$ cat config.mk
export PLATFORM = asap7
export DESIGN_NAME = host_output_drain
export DESIGN_NICKNAME = d
export VERILOG_FILES = /design/src/rtl/host_output_drain.sv
export SDC_FILE = /design/constraint.sdc
export NUM_CORES = 1
export LEC_CHECK = 0
export BUFFER_PORTS_ARGS = -buffer_cell BUFx2_ASAP7_75t_R
export CAP_MARGIN = 15
export CORE_MARGIN = 2
export CORE_UTILIZATION = 62
export CORNER = WC
export DETAILED_ROUTE_END_ITERATION = 10
export PLACE_DENSITY = 0.86
export SLEW_MARGIN = 20
export SYNTH_ARGS = -nofsm -noshare
export SYNTH_HDL_FRONTEND = slang
export SYNTH_SLANG_ARGS = --single-unit
export TNS_END_PERCENT = 10
$ cat constraint.sdc
# times in ps, capacitances in fF
create_clock -name clock -period 740 [get_ports clock]
set_input_delay 185 -clock clock [delete_from_list [all_inputs] [get_ports clock]]
set_output_delay 185 -clock clock [all_outputs]
set_load 0.5 [all_outputs]
$ cat src/rtl/host_output_drain.sv
// -----------------------------------------------------------------------------
// host_output_drain
//
// Receives the emulator's decoupled output stream (io_o valid/ready/bits).
// Words are buffered in a small FIFO. The head word is shown on a set of
// host-polled wire-out registers. The host pops one word for each change of
// value on the host_pop_tog wire-in bit. It confirms each pop by watching
// out_seq flip. One host write therefore consumes exactly one word, or
// counts as an underflow when the FIFO is empty.
//
// Single clock domain. Any CDC is handled outside this block.
// DEPTH must be a power of two and at least 2.
//
// Ports:
//   clock           block clock
//   reset           synchronous, active-high reset
//   io_o_valid      emulator output word valid
//   io_o_ready      block can accept a word (depends on registered state only)
//   io_o_bits       emulator output word
//   host_pop_tog    wire-in bit; each change of value requests one pop
//   out_valid       FIFO non-empty; out_bits holds the head word
//   out_bits        head word; 0 when empty
//   out_seq         flips on every successful pop
//   level           current occupancy (extra bit separates full from empty)
//   pop_count       successful pops, wraps
//   underflow_count pop requests made while empty, saturates at all-ones
// -----------------------------------------------------------------------------
module host_output_drain #(
    parameter int unsigned DATA_W = 16,
    parameter int unsigned DEPTH  = 4,
    parameter int unsigned CNT_W  = 16
) (
    input  logic                     clock,
    input  logic                     reset,
    input  logic                     io_o_valid,
    output logic                     io_o_ready,
    input  logic [DATA_W-1:0]        io_o_bits,
    input  logic                     host_pop_tog,
    output logic                     out_valid,
    output logic [DATA_W-1:0]        out_bits,
    output logic                     out_seq,
    output logic [$clog2(DEPTH):0]   level,
    output logic [CNT_W-1:0]         pop_count,
    output logic [CNT_W-1:0]         underflow_count
);

    localparam int unsigned PTR_W = $clog2(DEPTH);
    localparam int unsigned LVL_W = PTR_W + 1;
    localparam logic [LVL_W-1:0] FULL_LVL = LVL_W'(DEPTH);

    // Storage and registered state
    logic [DATA_W-1:0] mem_q [DEPTH];
    logic [PTR_W-1:0]  rd_ptr_q, rd_ptr_d;
    logic [PTR_W-1:0]  wr_ptr_q, wr_ptr_d;
    logic [LVL_W-1:0]  level_q,  level_d;
    logic              pop_tog_q;
    logic              out_seq_q, out_seq_d;
    logic [CNT_W-1:0]  pop_cnt_q, pop_cnt_d;
    logic [CNT_W-1:0]  unf_cnt_q, unf_cnt_d;

    // Per-cycle events
    logic full;
    logic empty;
    logic pop_req;
    logic enq;
    logic deq;
    logic unf;

    // Event decode. Full and empty come from level_q only, so ready never
    // depends on io_o_valid. A pop decision uses the pre-enqueue level.
    // This means a word written this cycle cannot satisfy a pop made in
    // the same cycle.
    always_comb begin
        full    = (level_q == FULL_LVL);
        empty   = (level_q == '0);
        pop_req = host_pop_tog ^ pop_tog_q;
        enq     = io_o_valid && !full;
        deq     = pop_req && !empty;
        unf     = pop_req && empty;
    end

    // Next-state computation
    always_comb begin
        wr_ptr_d  = wr_ptr_q;
        rd_ptr_d  = rd_ptr_q;
        level_d   = level_q;
        out_seq_d = out_seq_q;
        pop_cnt_d = pop_cnt_q;
        unf_cnt_d = unf_cnt_q;

        // DEPTH is a power of two, so pointer overflow is the wrap.
        if (enq) begin
            wr_ptr_d = wr_ptr_q + PTR_W'(1);
        end

        if (deq) begin
            rd_ptr_d  = rd_ptr_q + PTR_W'(1);
            out_seq_d = ~out_seq_q;
            pop_cnt_d = pop_cnt_q + CNT_W'(1);
        end

        if (unf && (unf_cnt_q != '1)) begin
            unf_cnt_d = unf_cnt_q + CNT_W'(1);
        end

        unique case ({enq, deq})
            2'b10:   level_d = level_q + LVL_W'(1);
            2'b01:   level_d = level_q - LVL_W'(1);
            default: level_d = level_q;
        endcase
    end

    // State registers. On reset, pop_tog_q takes the live toggle value.
    // A toggle the host left at 1 therefore does not look like a request
    // once reset is released.
    always_ff @(posedge clock) begin
        if (reset) begin
            rd_ptr_q  <= '0;
            wr_ptr_q  <= '0;
            level_q   <= '0;
            pop_tog_q <= host_pop_tog;
            out_seq_q <= 1'b0;
            pop_cnt_q <= '0;
            unf_cnt_q <= '0;
        end else begin
            rd_ptr_q  <= rd_ptr_d;
            wr_ptr_q  <= wr_ptr_d;
            level_q   <= level_d;
            pop_tog_q <= host_pop_tog;
            out_seq_q <= out_seq_d;
            pop_cnt_q <= pop_cnt_d;
            unf_cnt_q <= unf_cnt_d;
        end
    end

    // FIFO storage needs no reset. Stale contents are hidden by level_q.
    always_ff @(posedge clock) begin
        if (!reset && enq) begin
            mem_q[wr_ptr_q] <= io_o_bits;
        end
    end

    // Outputs
    always_comb begin
        io_o_ready      = !full;
        out_valid       = !empty;
        out_bits        = empty ? '0 : mem_q[rd_ptr_q];
        out_seq         = out_seq_q;
        level           = level_q;
        pop_count       = pop_cnt_q;
        underflow_count = unf_cnt_q;
    end

endmodule
==> impl_metrics.py, run 1 <==
metrics = {
    "cts": {
        "cts_tree": "done",
        "htree_levels": 3,
        "clkSinkCount": 107,
        "clk_latency_ps": 98,
        "path_clk_slew_ps": 43,
        "root_buffer": "BUFx4",
        "cts_inserted_buffers": 9,
        "postCtsSetupBuffers": 0,
        "cts_buffer_depth": 2,
    },
    "power_and_ir_drop": {
        "p_leak_nw": 975.4,
        "ir_worst_vdd_mv": 3.001,
        "powerDensity_nw_per_um2": 4789,
    },
    "timing": {
        "maxSlewViolCount": 0,
        "setup_violations": 0,
        "fmax_ghz": 1.452,
        "relSlewSlack_pct": 28.22,
        "fin_crit_sh_pct": 93.07,
        "layout_min_cycle_time_ps": 688.7,
        "holdWs_ps": 88.62,
        "fin_setup_tns_ps": 0,
        "skew_ps": 7.656,
        "rsz0062_at_grt": "no",
        "hold_violations": 0,
        "tightest_slew_ps": 229.7,
    },
    "setup_path": {
        "critical_path.slowest_cell": "DFFHQNx3",
        "endpoint_kind": "output pin",
        "critPathKind": "flip-flop to output pin",
        "cp_data_arrival_time_ps": 504,
        "crit_required_ps": 555,
        "crit_family": "flip-flops",
        "worstPathMaxFanout": 32,
        "max_stage_delay_ps": 147,
        "crit_buf_inv": 2,
        "worstSetupStartpointType": "flip-flop",
        "crit_chain": "BUFx3 -> NAND2x1 -> OA211x2 -> OA21x2 -> BUFx2",
    },
    "floorplan": {
        "die_h_um": 14.80,
        "initial_core_util_pct": 63.91,
        "dieWidth_um": 14.80,
        "rows": 39,
        "dieArea_um2": 219.0,
        "io_pins": 74,
        "core-area_um2": 113.2,
    },
    "global_routing": {
        "grt_pass1_vias": 4588,
        "grt_max_degree": 39,
        "grt_pass1_wl_mm": 2.187,
        "grt_usage_pct": 7.586,
        "grt_remaining_overflow": 0,
    },
    "final_layout": {
        "layout-drive-gt1-share_pct": 30.48,
        "stdcell_count": 708,
        "areaGrowthSynthToFinish_pct": 8.971,
        "nets": 645,
        "antenna_cells": 0,
    },
    "yosys": {
        "syn_avg_cell_area_um2": 0.1256,
        "synth_warnings": 1,
        "ys_seq_area_share_pct": 43.15,
        "async_flop_share_pct": 0,
        "synthCells": 576,
        "synthTopCellsByCount": "DFFHQNx1, INVx1, AO21x1",
        "synth.most_common_cell": "DFFHQNx1",
        "syn_nets": 596,
        "ys.flop_type": "DFFHQNx1",
        "syn-cell-area_um2": 72.32,
        "yosys.area.top_type_share_pct": 43.15,
        "yosysUniqueCellTypes": 28,
        "synth_area_leaders": "DFFHQNx1, AO21x1, NOR2x1",
        "synth_seq_cells": 107,
        "yosys.area.top_type": "DFFHQNx1",
    },
    "place": {
        "gp_congestion": 0.5440,
        "port_buffers": 73,
        "dp_hpwl_um": 955.1,
        "dpl.cell_count": 692,
    },
    "route": {
        "ant_nets": 0,
        "routedWlPerCell_um": 1.901,
        "vias_per_cell": 7.008,
        "num_vias": 4962,
        "drt_iter0_markers": 166,
        "routed_wirelength_mm": 1.346,
        "firstDrtPassIters": 4,
        "post-route-drc-count": 0,
    },
    "worst_hold_path": {
        "hold_class": "flip-flop to flip-flop",
    },
    "run": {
        "max_cap_violations": 0,
    },
    "run_status": {
        "outcome": "finished, final reports clean",
    },
}
final timing paths:
check | start | endpoint | slack (ps) | cells past startpoint
worst min-delay path | underflow_count[15] | underflow_count[15] | 89 | 1
worst min register to register | underflow_count[15] | underflow_count[15] | 89 | 1
worst max register to register | level[0] | underflow_count[3] | 202 | 7
worst max-delay path | flip-flop | out_bits[14] | 51 | 5
kinds of logic after synthesis:
group           count (synthesis)  share of synthesized area, %
simple gates                  203                         25.75
compound gates                137                         19.03
buf+inv                       115                         8.931
flops                         107                         43.15
xor+xnor                       14                         3.145
state kept, by name, summed over array words and instances, names as in the netlist, named ones only:
signal           flops
level                3
mem_q               64
out_seq              1
pop_count           16
pop_tog_q            1
rd_ptr_q             2
underflow_count     16
wr_ptr_q             2
report_power, final:
part           internal, mW  switching, mW
clock network        0.0289         0.0408
registers             0.182         0.0213
logic                0.0604         0.0432
per-stage QoR:
stage          total power [mW]  utilization [%]  cell area [µm²]  setup slack [ps]
2_1_floorplan            0.2947                -            72.32             235.6
3_5_place_dp             0.3133            68.17            77.14             135.9
6_report                 0.3774            69.64            78.80             51.25
5_1_grt                  0.3901            69.64            78.80             28.17
4_1_cts                  0.3788            69.63            78.79             22.48
3_3_place_gp             0.3112            68.17            77.14             147.0
layer usage:
metal	global-route usage, %	part of all wire (%)	routed length [µm]
M7	0	0	0
M6	0	0	0
M5	1.795	2.8	38
M4	4.295	12	160
M3	15.21	49	654
M2	15.72	37	492
final cells by class:
type | instances | area, µm²
Sequential cell | 107 | 31.23
Fill cell | 610 | 34.35
Clock buffer | 15 | 1.575
Multi-Input combinational cell | 354 | 34.66
Timing Repair Buffer | 77 | 5.628
Tap cell | 78 | 2.274
Inverter | 76 | 3.368
Clock inverter | 1 | 0.07290
cell usage in the layout (no fill, tap or decap), types with 15 or more instances in the layout:
| cell type | Yosys | final |
|---|---|---|
| OA211x2 | 38 | 38 |
| INVx1 | 74 | 73 |
| NOR2x1 | 51 | 51 |
| DFFHQNx1 | 107 | 106 |
| AO21x1 | 67 | 67 |
| AND4x1 | 15 | 15 |
| AND3x1 | 23 | 23 |
| OR4x1 | 20 | 20 |
| NAND2x1 | 50 | 50 |
| BUFx2 | 29 | 79 |
| OA21x2 | 18 | 18 |
what timing repair did:
action,CTS,global route
hold buffers,0,0
resized for setup,0,1
setup endpoints to repair,0,13
Note: power is estimated with default switching activity, not from simulation.
==> run 2: changes to the inputs <==
RECOVER_POWER = 50   (was default)
==> run 2 against run 1 <==
Effect of this change: clock-buffer cell count did not move; highest routed layer unchanged; worst setup slack barely moved; largest power group unchanged; critical path depth did not move; cell count did not move.
==> impl_metrics.py, run 2 (synthesis results as in run 1) <==
metrics = {
    "floorplan": {
        "core-area_um2": 113.2,
        "initial_core_util_pct": 63.91,
        "io_pins": 74,
        "dieArea_um2": 219.0,
        "die_h_um": 14.80,
        "dieWidth_um": 14.80,
        "rows": 39,
    },
    "timing": {
        "skew_ps": 7.658,
        "tightest_slew_ps": 229.7,
        "fin_crit_sh_pct": 93.08,
        "holdWs_ps": 88.62,
        "relSlewSlack_pct": 28.22,
        "fmax_ghz": 1.452,
        "maxSlewViolCount": 0,
        "hold_violations": 0,
        "layout_min_cycle_time_ps": 688.8,
        "setup_violations": 0,
        "rsz0062_at_grt": "no",
        "fin_setup_tns_ps": 0,
    },
    "place": {
        "port_buffers": 73,
        "dp_hpwl_um": 955.1,
        "gp_congestion": 0.5440,
        "place_area_um2": 77.14,
        "dpl.cell_count": 692,
    },
    "cts": {
        "postCtsSetupBuffers": 0,
        "cts_hold_buf": 0,
        "cts_buffer_depth": 2,
        "htree_levels": 3,
        "clk_latency_ps": 98,
        "root_buffer": "BUFx4",
        "cts_tree": "done",
        "path_clk_slew_ps": 43,
        "cts_inserted_buffers": 9,
        "clkSinkCount": 107,
    },
    "setup_path": {
        "endpoint_kind": "output pin",
        "critPathKind": "flip-flop to output pin",
        "crit_chain": "BUFx3 -> NAND2x1 -> OA211x2 -> OA21x2 -> BUFx2",
        "reg2reg_to": "underflow_count[3]",
        "worstPathMaxFanout": 32,
        "max_stage_delay_ps": 147,
        "worstSetupStartpointType": "flip-flop",
        "r2r_cells": 7,
        "crit_required_ps": 555,
        "critical_path.slowest_cell": "DFFHQNx3",
        "reg2reg_from": "level[0]",
        "cp_data_arrival_time_ps": 504,
        "r2r_slack_ps": 181,
    },
    "global_routing": {
        "grt_max_degree": 39,
        "grt_remaining_overflow": 0,
        "grt_pass1_vias": 4588,
        "grt_pass1_wl_mm": 2.187,
        "grt_usage_pct": 7.586,
    },
    "final_layout": {
        "antenna_cells": 0,
        "areaGrowthSynthToFinish_pct": 8.911,
        "top_register": "mem_q",
        "nets": 645,
        "nFillCells": 612,
        "layout-drive-gt1-share_pct": 30.00,
        "layout_commonest_cell": "DFFHQNx1",
        "regArea_um2": 31.23,
        "largest_reg_flops": 64,
        "mostFrequentLayoutCells": "DFFHQNx1, BUFx2, INVx1, AO21x1, NOR2x1",
        "stdcell_count": 708,
        "multi_input_area_um2": 34.64,
        "final_area_um2": 78.76,
    },
    "route": {
        "drt_iter0_markers": 166,
        "ant_nets": 0,
        "routedWlPerCell_um": 1.901,
        "routed_wirelength_mm": 1.346,
        "vias_per_cell": 7.008,
        "num_vias": 4962,
        "post-route-drc-count": 0,
        "firstDrtPassIters": 4,
    },
    "worst_hold_path": {
        "hold_class": "flip-flop to flip-flop",
        "hold_path_depth": 1,
        "worstHoldEndpoint": "underflow_count[15]",
        "holdCritStartpoint": "underflow_count[15]",
    },
    "power_and_ir_drop": {
        "p_leak_nw": 973.8,
        "powerDensity_nw_per_um2": 4790,
        "ir_worst_vdd_mv": 3.002,
    },
    "run_status": {
        "outcome": "finished, final reports clean",
    },
    "run": {
        "max_cap_violations": 0,
    },
}
-- run 2: layer usage --
metal	track usage, %	wire [µm]	up-vias
M4	4.295	160	46
M7	0	0	-
M5	1.795	38	0
M6	0	0	0
M3	15.21	654	284
M2	15.72	492	2622
M1	-	-	2010
-- run 2: worst max path at each step --
stage	startpoint	end	cells past startpoint	slack (ps)
after CTS	flip-flop	out_bits[0]	4	22
after detailed placement	flip-flop	out_bits[0]	4	136
after global placement	flip-flop	out_bits[6]	4	147
final	flip-flop	out_bits[14]	5	51
after floorplan	level[0]	out_bits[10]	5	236
after global routing	flip-flop	out_bits[5]	5	28
-- run 2: worst max-delay path: cells and delay by family (launching register included) --
| kind | cells | cell delay (ps) |
|---|---|---|
| compound gates | 2 | 97 |
| buf+inv | 2 | 130 |
| flops | 1 | 147 |
| simple gates | 1 | 26 |
-- run 2: what timing repair did --
item | in CTS | in global routing
resized for setup | 0 | 1
endpoints found under the setup margin | 0 | 13
hold endpoints to repair | 0 | 0
-- run 2: stage by stage --
step / power, mW / setup slack [ps] / util [%]
CTS: 0.3788 / 22.48 / 69.63
detailed placement: 0.3133 / 135.9 / 68.17
floorplan: 0.2947 / 235.6 / -
global placement: 0.3112 / 147.0 / 68.17
global route: 0.3900 / 28.14 / 69.60
finish: 0.3773 / 51.21 / 69.60
-- run 2: where the power goes --
part | leakage (nW) | total [mW] | internal [mW] | switching (mW)
registers | 303 | 0.203 | 0.182 | 0.0213
logic | 644 | 0.104 | 0.0603 | 0.0432
clock network | 26.8 | 0.0698 | 0.0289 | 0.0408
-- run 2: cell type report --
type / instances / area share [%]
repair buffers: 77 / 7.145
clock buffers: 15 / 1.999
flip-flops and latches: 107 / 39.65
clock inverters: 1 / 0.09256
well taps: 78 / 2.888
inverters: 76 / 4.239
multi-input cells: 354 / 43.98
